This run uses the IHP SG13G2 PDK with a modified .lib file. The gates' delay, capacitance and power values were changed, so the results differ from those of the original IHP SG13G2. The other PDK files (.lef, .gds, wire RC) are unchanged.

### src/rtl/rom_burst_reader.sv
// Synchronous ROM (mem[i] = i*STEP mod 2**DATA_W) with single and
// auto-incrementing burst reads, a req/busy handshake and valid/last tagging.
module rom_burst_reader #(
  parameter int DATA_W  = 4,
  parameter int ADDR_W  = 2,
  parameter int STEP    = 5,
  parameter int REG_OUT = 0
) (
  input  logic              clk,
  input  logic              rst_n,
  input  logic              i_en,
  input  logic              i_req,
  input  logic [ADDR_W-1:0] i_addr,
  input  logic [ADDR_W:0]   i_len,
  output logic              o_busy,
  output logic              o_req_drop,
  output logic              o_valid,
  output logic              o_last,
  output logic [DATA_W-1:0] o_data_out
);

  typedef enum logic [0:0] {
    ST_IDLE  = 1'b0,
    ST_BURST = 1'b1
  } state_t;

  localparam logic [ADDR_W:0]   LEN_ZERO = (ADDR_W+1)'(0);
  localparam logic [ADDR_W:0]   LEN_ONE  = (ADDR_W+1)'(1);
  localparam logic [ADDR_W-1:0] ADDR_ONE = ADDR_W'(1);
  localparam logic [DATA_W-1:0] DATA_ZERO = DATA_W'(0);

  // Truncating both factors first gives the same result as (i*STEP) mod 2**DATA_W.
  function automatic logic [DATA_W-1:0] rom_word(input logic [ADDR_W-1:0] idx);
    return DATA_W'(idx) * DATA_W'(STEP);
  endfunction

  state_t            r_state;
  logic [ADDR_W:0]   r_rem;
  logic [ADDR_W-1:0] r_cur;
  logic              r_req_drop;

  logic              w_accept;
  logic              w_issue;
  logic              w_issue_last;
  logic [ADDR_W-1:0] w_issue_addr;

  logic              r_s1_valid;
  logic              r_s1_last;
  logic [DATA_W-1:0] r_s1_data;

  // Issue decode: which beat (if any) is launched into the pipeline this edge.
  always_comb begin
    w_accept     = 1'b0;
    w_issue      = 1'b0;
    w_issue_last = 1'b0;
    w_issue_addr = ADDR_W'(0);
    case (r_state)
      ST_IDLE: begin
        if (i_req && i_en && (i_len != LEN_ZERO)) begin
          w_accept     = 1'b1;
          w_issue      = 1'b1;
          w_issue_last = (i_len == LEN_ONE);
          w_issue_addr = i_addr;
        end else begin
          w_accept = 1'b0;
        end
      end
      ST_BURST: begin
        if (i_en) begin
          w_issue      = 1'b1;
          w_issue_last = (r_rem == LEN_ONE);
          w_issue_addr = r_cur;
        end else begin
          w_issue = 1'b0;
        end
      end
      default: begin
        w_issue = 1'b0;
      end
    endcase
  end

  // Burst control FSM: remaining-beat count, next address and drop flag.
  always_ff @(posedge clk or negedge rst_n) begin
    if (!rst_n) begin
      r_state    <= ST_IDLE;
      r_rem      <= LEN_ZERO;
      r_cur      <= ADDR_W'(0);
      r_req_drop <= 1'b0;
    end else begin
      r_req_drop <= i_req && (r_state == ST_BURST);
      case (r_state)
        ST_IDLE: begin
          if (w_accept) begin
            r_rem   <= i_len - LEN_ONE;
            r_cur   <= i_addr + ADDR_ONE;
            r_state <= (i_len == LEN_ONE) ? ST_IDLE : ST_BURST;
          end
        end
        ST_BURST: begin
          // en=0 stalls: rem and cur simply hold.
          if (i_en) begin
            r_rem <= r_rem - LEN_ONE;
            r_cur <= r_cur + ADDR_ONE;
            if (r_rem == LEN_ONE) begin
              r_state <= ST_IDLE;
            end
          end
        end
        default: begin
          r_state <= ST_IDLE;
          r_rem   <= LEN_ZERO;
        end
      endcase
    end
  end

  // ROM read stage; data is forced to zero whenever no beat is issued.
  always_ff @(posedge clk or negedge rst_n) begin
    if (!rst_n) begin
      r_s1_valid <= 1'b0;
      r_s1_last  <= 1'b0;
      r_s1_data  <= DATA_ZERO;
    end else begin
      r_s1_valid <= w_issue;
      r_s1_last  <= w_issue && w_issue_last;
      r_s1_data  <= w_issue ? rom_word(w_issue_addr) : DATA_ZERO;
    end
  end

  generate
    if (REG_OUT != 0) begin : g_reg_out
      logic              r_s2_valid;
      logic              r_s2_last;
      logic [DATA_W-1:0] r_s2_data;

      // Optional output register: one extra cycle of latency.
      always_ff @(posedge clk or negedge rst_n) begin
        if (!rst_n) begin
          r_s2_valid <= 1'b0;
          r_s2_last  <= 1'b0;
          r_s2_data  <= DATA_ZERO;
        end else begin
          r_s2_valid <= r_s1_valid;
          r_s2_last  <= r_s1_last;
          r_s2_data  <= r_s1_data;
        end
      end

      assign o_valid    = r_s2_valid;
      assign o_last     = r_s2_last;
      assign o_data_out = r_s2_data;
    end else begin : g_no_reg_out
      assign o_valid    = r_s1_valid;
      assign o_last     = r_s1_last;
      assign o_data_out = r_s1_data;
    end
  endgenerate

  assign o_busy     = (r_state == ST_BURST);
  assign o_req_drop = r_req_drop;

endmodule

### config.mk
export PLATFORM = ihp-sg13g2
export DESIGN_NAME = rom_burst_reader
export DESIGN_NICKNAME = d
export VERILOG_FILES = /design/src/rtl/rom_burst_reader.sv
export SDC_FILE = /design/constraint.sdc
export NUM_CORES = 1
export LEC_CHECK = 0
export BUFFER_PORTS_ARGS = -buffer_cell sg13g2_buf_2
export CAP_MARGIN = 40
export CORE_AREA = 22 22 85 88
export CTS_BUF_LIST = sg13g2_buf_8 sg13g2_buf_16
export DETAILED_ROUTE_END_ITERATION = 12
export DIE_AREA = 0 0 107 110
export LIB_FILES = /design/modified/sg13g2_stdcell_typ_1p20V_25C.lib
export SLEW_MARGIN = 20
export SYNTH_ARGS = -nofsm -noshare
export SYNTH_HDL_FRONTEND = slang
export SYNTH_SLANG_ARGS = --single-unit
### constraint.sdc
create_clock -name clk -period 0.8 [get_ports clk]
set_input_delay 0.04 -clock clk [delete_from_list [all_inputs] [get_ports clk]]
set_output_delay 0.04 -clock clk [all_outputs]
set_load 0.02 [all_outputs]
### ihp-sg13g2_excerpts/config.mk
# From ihp-sg13g2/config.mk (excerpt)
# A value set with ?= is a default, which the design's own settings replace.
export DONT_USE_CELLS += \
sg13g2_lgcp_1 \
sg13g2_sighold \
sg13g2_slgcp_1 \
sg13g2_dfrbp_2
export IO_PLACER_V ?= Metal2
export IO_PLACER_H ?= Metal3
export CORE_MARGIN ?= 17.5
export PLACE_DENSITY ?= 0.65
export MIN_ROUTING_LAYER    ?= Metal2
export MAX_ROUTING_LAYER    ?= Metal5
### ihp-sg13g2_excerpts/tech.lef
# From ihp-sg13g2/lef/sg13g2_tech.lef (excerpt)
LAYER Metal1
  TYPE ROUTING ;
  DIRECTION HORIZONTAL ;
  PITCH 0.42 ;
  WIDTH 0.16 ;
END Metal1
LAYER Metal2
  TYPE ROUTING ;
  DIRECTION VERTICAL ;
  PITCH 0.48 ;
  WIDTH 0.20 ;
END Metal2
LAYER Metal3
  TYPE ROUTING ;
  DIRECTION HORIZONTAL ;
  PITCH 0.42 ;
  WIDTH 0.20 ;
END Metal3
LAYER Metal4
  TYPE ROUTING ;
  DIRECTION VERTICAL ;
  PITCH 0.48 ;
  WIDTH 0.20 ;
END Metal4
LAYER Metal5
  TYPE ROUTING ;
  DIRECTION HORIZONTAL ;
  PITCH 0.42 ;
  WIDTH 0.20 ;
END Metal5
# From ihp-sg13g2/lef/sg13g2_stdcell.lef (excerpt)
SITE CoreSite
  CLASS CORE ;
  SIZE 0.48 BY 3.78 ;
END CoreSite
### ihp-sg13g2_excerpts/setRC.tcl
# From ihp-sg13g2/setRC.tcl (excerpt)
# kohm/um and pF/um, for estimates until the routed wires are extracted.
set_layer_rc -layer Metal2 -resistance 2.53519E-03 -capacitance 1.69121E-04
set_layer_rc -layer Metal3 -resistance 1.54329E-03 -capacitance 1.82832E-04
set_layer_rc -layer Metal4 -resistance 6.31424E-04 -capacitance 1.66454E-04
set_layer_rc -layer Metal5 -resistance 6.84051E-04 -capacitance 8.57431E-05
set_wire_rc -signal -resistance 2.07259E-03 -capacitance 1.73072E-04
set_wire_rc -clock -resistance 2.48603E-03 -capacitance 1.44812E-04
### ihp-sg13g2_excerpts/modified/cells.lib
/* modified .lib (not the original values) */
/* Excerpt of the modified library that the flow read. Cells: for some kinds of gate, the type with
   the most instances after synthesis. It also covers part of the worst setup path after layout.
   Delay tables are given for some arcs of that path, cut to the rows and columns near its slews and
   loads. Where several tables fit an arc's edges, the slowest sets its delay; tables that set no
   delay on this path are left out. Further tables are examples, with their first few index points
   only. Other cells, attributes and tables are omitted. */
/* /design/modified/sg13g2_stdcell_typ_1p20V_25C.lib (modified) */
library (sg13g2_stdcell_typ_1p20V_25C) {
  delay_model : table_lookup;
  capacitive_load_unit (1,pf);
  leakage_power_unit : "1pW";
  time_unit : "1ns";
  voltage_unit : "1V";
  nom_voltage : 1.2;
  power_lut_template (POWER_7x7ds1) {
    variable_1 : input_transition_time;
    variable_2 : total_output_net_capacitance;
  }
  lu_table_template (TIMING_DELAY_7x7ds1) {
    variable_1 : input_net_transition;
    variable_2 : total_output_net_capacitance;
  }
  power_lut_template (passive_POWER_7x1ds1) {
    variable_1 : input_transition_time;
  }
  cell (sg13g2_a21oi_1) {
    area : 9.072;
    cell_leakage_power : 172.86;
    pin (Y) {
      direction : "output";
      function : "!((A1*A2)+B1)";
      timing () {
        related_pin : "A1";
        timing_sense : negative_unate;
        timing_type : combinational;
        cell_rise (TIMING_DELAY_7x7ds1) {
          index_1 ("0.0186, 0.0966");
          index_2 ("0.001, 0.0234, 0.039");
          values ( \
            "0.0492557, 0.187638, 0.282173", \
            "0.0762802, 0.22172, 0.3167" \
          );
        }
      }
      internal_power () {
        related_pin : "B1";
        rise_power (POWER_7x7ds1) {
          index_1 ("0.0186, 0.0966");
          index_2 ("0.001, 0.0234, 0.039");
          values ( \
            "0.0019843, 0.00238021, 0.00234369", \
            "0.00193171, 0.00216001, 0.00220251" \
          );
        }
      }
    }
    pin (A1) {
      direction : "input";
      capacitance : 0.00229058;
    }
    pin (A2) {
      direction : "input";
      capacitance : 0.00231761;
    }
    pin (B1) {
      direction : "input";
      capacitance : 0.0021875;
    }
  }
  cell (sg13g2_and2_1) {
    area : 9.072;
    cell_leakage_power : 174.765;
    pin (X) {
      direction : "output";
      function : "(A*B)";
      timing () {
        related_pin : "A";
        timing_sense : positive_unate;
        timing_type : combinational;
        cell_rise (TIMING_DELAY_7x7ds1) {
          index_1 ("0.0186, 0.0966, 0.174");
          index_2 ("0.001, 0.0234, 0.039");
          values ( \
            "0.104087, 0.212079, 0.280692", \
            "0.154625, 0.264145, 0.332639", \
            "0.187789, 0.298606, 0.367455" \
          );
        }
      }
    }
    pin (A) {
      direction : "input";
      capacitance : 0.00282224;
    }
    pin (B) {
      direction : "input";
      capacitance : 0.00281509;
    }
  }
  cell (sg13g2_buf_1) {
    area : 7.2576;
    cell_leakage_power : 188.642;
    pin (X) {
      direction : "output";
      function : "A";
      timing () {
        related_pin : "A";
        timing_sense : positive_unate;
        timing_type : combinational;
        cell_rise (TIMING_DELAY_7x7ds1) {
          index_1 ("0.0186, 0.0966, 0.174");
          index_2 ("0.001, 0.0234, 0.039");
          values ( \
            "0.052683, 0.122234, 0.168424", \
            "0.0879528, 0.158182, 0.204448", \
            "0.110015, 0.181026, 0.227204" \
          );
        }
      }
    }
    pin (A) {
      direction : "input";
      capacitance : 0.00215022;
    }
  }
  cell (sg13g2_dfrbpq_1) {
    area : 48.9888;
    cell_leakage_power : 495.201;
    pin (Q) {
      direction : "output";
      function : "IQ";
    }
    pin (CLK) {
      direction : "input";
      capacitance : 0.00315744;
      internal_power () {
        rise_power (passive_POWER_7x1ds1) {
          index_1 ("0.0186, 0.0966, 0.174");
          values ( \
            "0.0112677, 0.0108737, 0.0109006" \
          );
        }
      }
    }
    pin (D) {
      direction : "input";
      capacitance : 0.00161837;
    }
    pin (RESET_B) {
      direction : "input";
      capacitance : 0.00579879;
    }
    ff (IQ,IQN) {
      clear : "RESET_B'";
      clocked_on : "CLK";
      next_state : "D";
    }
  }
  cell (sg13g2_dfrbpq_2) {
    area : 50.8032;
    pin (Q) {
      direction : "output";
      function : "IQ";
      timing () {
        related_pin : "CLK";
        timing_sense : non_unate;
        timing_type : rising_edge;
        cell_rise (TIMING_DELAY_7x7ds1) {
          index_1 ("0.0186, 0.0966, 0.174");
          index_2 ("0.001, 0.0468, 0.078");
          values ( \
            "0.174178, 0.248815, 0.294116", \
            "0.213229, 0.287856, 0.333123", \
            "0.239944, 0.314554, 0.359779" \
          );
        }
      }
    }
    pin (CLK) {
      direction : "input";
      capacitance : 0.00316813;
    }
    pin (D) {
      direction : "input";
      capacitance : 0.00162254;
    }
    pin (RESET_B) {
      direction : "input";
      capacitance : 0.00584902;
    }
    ff (IQ,IQN) {
      clear : "RESET_B'";
      clocked_on : "CLK";
      next_state : "D";
    }
  }
  cell (sg13g2_inv_1) {
    area : 5.4432;
    cell_leakage_power : 119.076;
    pin (Y) {
      direction : "output";
      function : "!(A)";
    }
    pin (A) {
      direction : "input";
      capacitance : 0.00249468;
    }
  }
  cell (sg13g2_inv_2) {
    area : 7.2576;
    pin (Y) {
      direction : "output";
      function : "!(A)";
      timing () {
        related_pin : "A";
        timing_sense : negative_unate;
        timing_type : combinational;
        cell_rise (TIMING_DELAY_7x7ds1) {
          index_1 ("0.0186, 0.0966");
          index_2 ("0.001, 0.0468");
          values ( \
            "0.0162724, 0.0767149", \
            "0.0306338, 0.115312" \
          );
        }
      }
    }
    pin (A) {
      direction : "input";
      capacitance : 0.00493715;
    }
  }
  cell (sg13g2_mux2_1) {
    area : 18.144;
    cell_leakage_power : 332.558;
    pin (X) {
      direction : "output";
      function : "(!S*A0)+(S*A1)";
      timing () {
        related_pin : "S";
        timing_sense : negative_unate;
        timing_type : combinational;
        when : "(A0 * !A1)";
        cell_fall (TIMING_DELAY_7x7ds1) {
          index_1 ("0.0186, 0.0966");
          index_2 ("0.001, 0.0234");
          values ( \
            "0.184347, 0.27223", \
            "0.228749, 0.316536" \
          );
        }
      }
      internal_power () {
        related_pin : "S";
        rise_power (POWER_7x7ds1) {
          index_1 ("0.0186, 0.0966");
          index_2 ("0.001, 0.0234, 0.039");
          values ( \
            "0.00735218, 0.00766047, 0.00768274", \
            "0.0072782, 0.00757085, 0.00761816" \
          );
        }
      }
    }
    pin (A0) {
      direction : "input";
      capacitance : 0.00244688;
    }
    pin (A1) {
      direction : "input";
      capacitance : 0.00253846;
    }
    pin (S) {
      direction : "input";
      capacitance : 0.00444427;
    }
  }
  cell (sg13g2_nand2b_1) {
    area : 9.072;
    cell_leakage_power : 131.19;
    pin (Y) {
      direction : "output";
      function : "!(!A_N*B)";
      timing () {
        related_pin : "A_N";
        timing_sense : positive_unate;
        timing_type : combinational;
        cell_rise (TIMING_DELAY_7x7ds1) {
          index_1 ("0.0186, 0.0966, 0.174");
          index_2 ("0.001, 0.0234, 0.039");
          values ( \
            "0.061987, 0.1399, 0.19169", \
            "0.101675, 0.180267, 0.23228", \
            "0.126705, 0.206016, 0.257947" \
          );
        }
      }
    }
    pin (A_N) {
      direction : "input";
      capacitance : 0.00221976;
    }
    pin (B) {
      direction : "input";
      capacitance : 0.00299512;
    }
  }
  cell (sg13g2_nor2b_1) {
    area : 9.072;
    cell_leakage_power : 255.306;
    pin (Y) {
      direction : "output";
      function : "!(A+!B_N)";
      timing () {
        related_pin : "A";
        timing_sense : negative_unate;
        timing_type : combinational;
        cell_rise (TIMING_DELAY_7x7ds1) {
          index_1 ("0.0186, 0.0966, 0.174");
          index_2 ("0.001, 0.0234, 0.039");
          values ( \
            "0.0423864, 0.201706, 0.309907", \
            "0.0699049, 0.244032, 0.352372", \
            "0.0847396, 0.284162, 0.394211" \
          );
        }
      }
    }
    pin (A) {
      direction : "input";
      capacitance : 0.00230955;
    }
    pin (B_N) {
      direction : "input";
      capacitance : 0.00179008;
    }
  }
  cell (sg13g2_o21ai_1) {
    area : 9.072;
    cell_leakage_power : 183.628;
    pin (Y) {
      direction : "output";
      function : "!((A1+A2)*B1)";
      timing () {
        related_pin : "A2";
        timing_sense : negative_unate;
        timing_type : combinational;
        cell_fall (TIMING_DELAY_7x7ds1) {
          index_1 ("0.0186, 0.0966");
          index_2 ("0.001, 0.0234, 0.039");
          values ( \
            "0.0515123, 0.175112, 0.259197", \
            "0.0819609, 0.221051, 0.306222" \
          );
        }
      }
    }
    pin (A1) {
      direction : "input";
      capacitance : 0.00360756;
    }
    pin (A2) {
      direction : "input";
      capacitance : 0.00357444;
    }
    pin (B1) {
      direction : "input";
      capacitance : 0.0034343;
    }
  }
  cell (sg13g2_or2_1) {
    area : 9.072;
    pin (X) {
      direction : "output";
      function : "(A+B)";
      timing () {
        related_pin : "B";
        timing_sense : positive_unate;
        timing_type : combinational;
        cell_fall (TIMING_DELAY_7x7ds1) {
          index_1 ("0.0186, 0.0966");
          index_2 ("0.001, 0.0234, 0.039");
          values ( \
            "0.0937578, 0.164367, 0.20345", \
            "0.128595, 0.200147, 0.239584" \
          );
        }
      }
    }
    pin (A) {
      direction : "input";
      capacitance : 0.00207375;
    }
    pin (B) {
      direction : "input";
      capacitance : 0.00192958;
    }
  }
  cell (sg13g2_or3_1) {
    area : 12.7008;
    cell_leakage_power : 132.896;
    pin (X) {
      direction : "output";
      function : "(A+B+C)";
    }
    pin (A) {
      direction : "input";
      capacitance : 0.00217915;
    }
    pin (B) {
      direction : "input";
      capacitance : 0.00212321;
    }
    pin (C) {
      direction : "input";
      capacitance : 0.00201859;
    }
  }
  cell (sg13g2_xor2_1) {
    area : 14.5152;
    cell_leakage_power : 256.896;
    pin (X) {
      direction : "output";
      function : "(A^B)";
      timing () {
        related_pin : "A";
        timing_sense : non_unate;
        timing_type : combinational;
        cell_rise (TIMING_DELAY_7x7ds1) {
          index_1 ("0.0186, 0.0966, 0.174");
          index_2 ("0.001, 0.0234");
          values ( \
            "0.0869148, 0.282187", \
            "0.129263, 0.331175", \
            "0.155178, 0.372412" \
          );
        }
      }
    }
    pin (A) {
      direction : "input";
      capacitance : 0.0063198;
    }
    pin (B) {
      direction : "input";
      capacitance : 0.00564917;
    }
  }
}
The following results are with the modified .lib, not the original.
---- Yosys cells after proc, flatten, opt, wreduce, memory -nomap -nowiden ----
Index checks and enable logic that the tools add are counted.
storage, ports and cells
  bits in registers ....................... 13
  logic and storage cells ................. 45
cells by class
  $add $sub $neg .......................... 4
  multipliers ............................. 1
  equality and inequality tests ........... 4
  reduce and logical (&&, ||, !) cells .... 6
  bitwise operators ....................... 1
  multiplexer cells ....................... 22
operators with widths
  operator                                             count
  2-to-1 mux 1 bit                                     9
  2-to-1 mux 2 bit                                     4
  case mux 2 bit (2 select lines)                      2
  equality test 3 x 1 -> 1 bit, second input constant  2
  2-to-1 mux 3 bit                                     2
  case mux 1 bit (2 select lines)                      3
  case mux 3 bit (2 select lines)                      1
  subtractor 3 x 1 -> 3 bit, second input constant     2
  adder 2 x 1 -> 2 bit, second input constant          2
  logical AND 1 bit                                    4
  multiplier 2 x 3 -> 4 bit, second input constant     1
  2-to-1 mux 4 bit                                     1
  inequality test 2 bit, second input constant         2
  nonzero test 3 bit                                   1
  AND reduction 2 bit                                  1
  inverter 1 bit                                       1

---- Depth between registers and ports, before layout ----
  word-level depth ........................ 6
  mapped depth ............................ 5
  depth with buffers taken out ............ 4

---- Least setup slack after synthesis ----
Ideal clock, no wire load.
  path type ............................... register to register
  from .................................... reg r_state (netlist: o_busy)
  to ...................................... reg r_cur[0]
  period minus slack after synthesis ...... 0.866 ns
  library setup time ...................... 0.131 ns
  data arrival time ....................... 0.735 ns
  stages on the path, launching flop included .. 5
  data required time ...................... 0.669 ns
  path slack .............................. -0.066 ns
  path through ............................ dfrbpq_1 > o21ai_1 > or2_1 > inv_2 > mux2_1
on the way
  longest elaborated chain between the ends .. 3
  elaborated cells on any way between the ends .. 6
  those cells by class .................... eq/ne: 2; mux: 2; bitwise: 1; reduce/logical: 1
ends and longest elaborated chain
  element                                             RTL line  text
  from (decl)                                         37        state_t r_state;
  from (signal assigned)                              97        r_state <= (i_len == LEN_ONE) ? ST_IDLE : ST_BURST;
  2-to-1 mux 1 bit or inverter 1 bit (tied branches)  n/a
  inequality test 2 bit (no source line)              n/a
  AND reduction 2 bit (no source line)                n/a
  to (signal assigned)                                96        r_cur <= i_addr + ADDR_ONE;
  to (signal assigned)                                104       r_cur <= r_cur + ADDR_ONE;
  to (decl)                                           39        logic [ADDR_W-1:0] r_cur;
Parallel ways exist; a longest one is shown, timed or not.
A chain may end at the register's enable or synchronous reset.

---- Worst setup path in the final report ----
  from .................................... reg r_state (netlist: o_busy)
  to ...................................... reg r_rem[0]
on the way
  longest elaborated chain between the ends .. 3
  elaborated cells on any way between the ends .. 6
  those cells by class .................... eq/ne: 2; mux: 2; bitwise: 1; reduce/logical: 1
ends and longest elaborated chain
  element                                             RTL line  text
  2-to-1 mux 1 bit or inverter 1 bit (tied branches)  n/a
  inequality test 2 bit (no source line)              n/a
  AND reduction 2 bit (no source line)                n/a
  to (signal assigned)                                95        r_rem <= i_len - LEN_ONE;
  to (signal assigned)                                103       r_rem <= r_rem - LEN_ONE;
  to (decl)                                           38        logic [ADDR_W:0] r_rem;
Parallel ways exist; a longest one is shown, timed or not.

---- The excerpt's cells in the synthesized netlist ----
cells by type
  cell                           count  area of all instances (µm²)
  dfrbpq_1                       11     538.9
  a21oi_1                        8      72.6
  nand2b_1                       4      36.3
  mux2_1                         3      54.4
  and2_1                         3      27.2
  nor2b_1                        3      27.2
  buf_1                          3      21.8
  inv_1                          3      16.3
  xor2_1                         2      29.0
  or3_1                          2      25.4
  o21ai_1                        2      18.1
  or2_1                          2      18.1
  inv_2                          1      7.3
  types not in the excerpt (12)  23     281.2
  all cells                      70     1173.9

---- Worst setup path after layout, arc by arc ----
Loads are pin plus wire capacitance. Wire resistance can move a delay away from a plain table lookup.
launch
  path type ............................... register to register
  clock arrival at the launching flip-flop .. 0.1341 ns
arc by arc
  cell      pins    edges       wire delay to the input (ns)  input transition (ns)  load capacitance (pF)  arc delay (ns)
  dfrbpq_2  CLK->Q  rise->rise  0.0000                        0.0298                 0.0293                 0.2258
  o21ai_1   A2->Y   rise->fall  0.0003                        0.0734                 0.0031                 0.0855
  or2_1     B->X    fall->fall  0.0000                        0.0550                 0.0088                 0.1348
  inv_2     A->Y    fall->rise  0.0001                        0.0478                 0.0156                 0.0437
  mux2_1    S->X    rise->fall  0.0001                        0.0386                 0.0033                 0.2046
at the end point
  data arrival time ....................... 0.8290 ns
  data required time ...................... 0.8068 ns
  path slack .............................. -0.0223 ns

The following results are with the modified .lib, not the original.
==> run_results.csv <==
group,metric,value,unit
route,final_antenna_net_count,0,
synth,synth_top_flop_cell,"dfrbpq_1",
sta,max_slew_margin,94.3,%
sta,fin_skew,0.00180,ns
clock_network,cts_made_buffers,3,
sta,timing.fmax,1.22,GHz
floorplan,rows,17,
synth,synth.top_cells.by_count,"11 x dfrbpq_1, 8 x a21oi_1, 4 x nand2b_1",
sta,worst_slack,-0.0223,ns
sta,setup_violations,4,
critical_path,rr_startpoint,"o_busy$_DFF_PN0_",
layout,layout-drive-gt1-share,30.6,%
synth,synthTopCellsByArea,"dfrbpq_1 46%, a21oi_1 6.2%, mux2_1 4.6%",
route,vias_per_cell,6.01,
clock_network,cts_tree,"built",
floorplan,core_area,4040,um2
synth,synth_comb_area_leader,"simple AND/OR/NAND/NOR gates",
global_routing,grt_pass1_vias,607,
synth,synth_top_area_share,45.9,%
global_routing,grt_pass1_wl,3610,um
route,drt_iter0_markers,21,
critical_path,arrival,0.83,ns
global_routing,grt_overflow_total,0,
route,vias,589,
synth,synth_cells,70,
clock_network,clkTransAtPathRegs,0.03,ns
route,wl_metal2,1230,um
sta,hold_viol,0,
synth,synth.cell_area,1170,um2
critical_path,critPathKind,"flop to flop",
synth,muxShareOfSynthArea,4.64,%
clock_network,holdBufCountCts,0,
sta,fin_crit_sh,103,%
synth,synth_simple_gate_area_share,28.7,%
synth,synthesis.nets,79,
global_routing,antenna_found_initial,0,
placement,dp_hpwl,1840,um
critical_path,cp-startpoint,"o_busy$_DFF_PN0_",
clock_network,htreeDepth,1,
critical_path,crit_fanout,8,
floorplan,num_tap_cells,0,
clock_network,root_buffer,"buf_8",
sta,final.setup.tns,-0.0480,ns
sta,min_period,0.822,ns
synth,yosysSeqAreaShare,45.9,%
synth,synth.largest_area_cell,"dfrbpq_1",
sta,maxSlewViolCount,0,
placement,placedCellCount,92,
route,wl_per_cell,23.3,um
sta,rsz0062_at_grt,"yes",
critical_path,cp-end-kind,"flop",
sta,drv_fanout,0,
synth,yosysUniqueCellTypes,25,
floorplan,initial_utilization,29.1,%
layout,diodes,0,
synth,ys_warn_count,1,
synth,avgSynthCellArea,16.8,um2
placement,port_buffers,16,
run,cap_violations,0,
critical_path,reg2reg_depth,4,
pwr,ir_drop,0.00496,V
critical_path,r2r-end,"r_rem[0]$_DFFE_PN0P_",
critical_path,crit_required,0.81,ns
global_routing,grt_max_degree,9,
synth,synth-xor-area-share,2.47,%
placement,place_congestion,0.474,
synth,synth_most_common_cell,"dfrbpq_1",
layout,syn_to_final_growth,24.1,%
route,route.detailed.drc,0,
route,wl_metal4,22,um
layout,final_nets,108,
outcome,status,"finished, violations left",
route,metal3_length,1040,um
pwr,leakagePower,207,nW
floorplan,die_w,107,um
clock_network,clock_latency,0.13,ns
floorplan,die_h,110,um
route,routed_wl,2290,um
worst_hold_path,min_path_type,"primary input to async pin",
clock_network,clk_path_buf_depth,2,
global_routing,track_usage,2.89,%
layout,instances_no_fill,98,
critical_path,critPathLaunchType,"flop",
clock_network,cts.sinks,11,
route,first_pass_iters,4,
synth,synth-seq-cells,11,
floorplan,io_pins,17,
outcome,violations,"negative setup slack",
synth,synth-compound-area-share,11.1,%
critical_path,r2r_setup_slack,-0.02,ns
floorplan,dieArea,11800,um2
sta,worst_pin_slew,0.142,ns
pwr,pwr_density_cell,1620,nW/um2
-- layout by cell type (no fill, tap or decap), types with 3 or more instances in the layout --
cell type  synthesis  layout
buf_2              0      20
dfrbpq_1          11      10
buf_1              3       9
a21oi_1            8       8
inv_1              3       4
nand2b_1           4       4
nor4_2             2       3
nand2_1            3       3
nand4_1            3       3
and2_1             3       3
nor2_1             3       3
mux2_1             3       3
buf_8              1       3
-- cells by family (layout without fill, tap and decap cells) --
family | Yosys count | count (layout)
buffers and inverters | 9 | 37
AOI/OAI and AO/OA | 13 | 13
muxes | 3 | 3
and+or+nand+nor | 32 | 32
xor gates and xnor gates | 2 | 2
DFF | 11 | 11
-- state kept, by name (all words and copies together), names as in the netlist --
| register | flops |
|---|---|
| o_busy | 1 |
| o_data_out | 2 |
| o_last | 1 |
| o_req_drop | 1 |
| o_valid | 1 |
| r_cur | 2 |
| r_rem | 3 |
-- routing by layer --
metal / vias up / part of all wire [%] / GRT usage [%]
Metal1: 311 / - / -
Metal2: 274 / 54 / 7.64
Metal3: 4 / 45 / 4.30
Metal4: 0 / 0.96 / 0
Metal5: - / 0 / 0
-- area by class of cell --
cell class / instances / area, um2
multi-input cells: 50 / 570
fillers: 283 / 2580
flip-flops and latches: 11 / 541
clock inverters: 1 / 5.44
inverters: 4 / 23.6
repair buffers: 29 / 247
clock buffers: 3 / 70.8
-- critical path, cell delays in order (launching register included) --
cell and delay [ns]:
dfrbpq_2 0.23, o21ai_1 0.09, or2_1 0.13, inv_2 0.04
mux2_1 0.20
-- per-stage QoR --
stage,power (mW),hold WS [ns],area (um2),utilization (%),setup slack (ns)
floorplan,1.64,0.141,1180,-,-0.000517
global route,2.48,0.124,1460,36.1,-0.0972
finish,2.36,0.125,1460,36.1,-0.0223
detailed placement,1.90,0.265,1340,33.3,-0.0248
global placement,1.88,0.263,1340,33.3,-0.0116
CTS,2.34,0.123,1430,35.4,-0.0117
-- what timing repair did --
item / in CTS / in global routing
setup endpoints to repair: 3 / 9
setup buffers: 1 / 1
gates resized for setup: 1 / 4
pin swaps: 2 / 3
-- worst max path at each step --
stage                                 endpoint  slack [ns]  cells after the start
after detailed placement  r_rem[1]$_DFFE_PN0P_       -0.02                      4
after floorplan           r_cur[0]$_DFFE_PN0P_     -0.0005                      4
final                     r_rem[0]$_DFFE_PN0P_       -0.02                      4
after CTS                 r_rem[2]$_DFFE_PN0P_       -0.01                      4
after global routing      r_rem[0]$_DFFE_PN0P_        -0.1                      4
after global placement    r_rem[1]$_DFFE_PN0P_       -0.01                      4
-- report_power, final --
group          switching (mW)  internal [mW]
Combinational           0.359          0.393
Sequential              0.111           1.06
Clock                   0.144          0.288
Total                   0.614           1.75
Note: power is estimated with default switching activity, not from simulation.
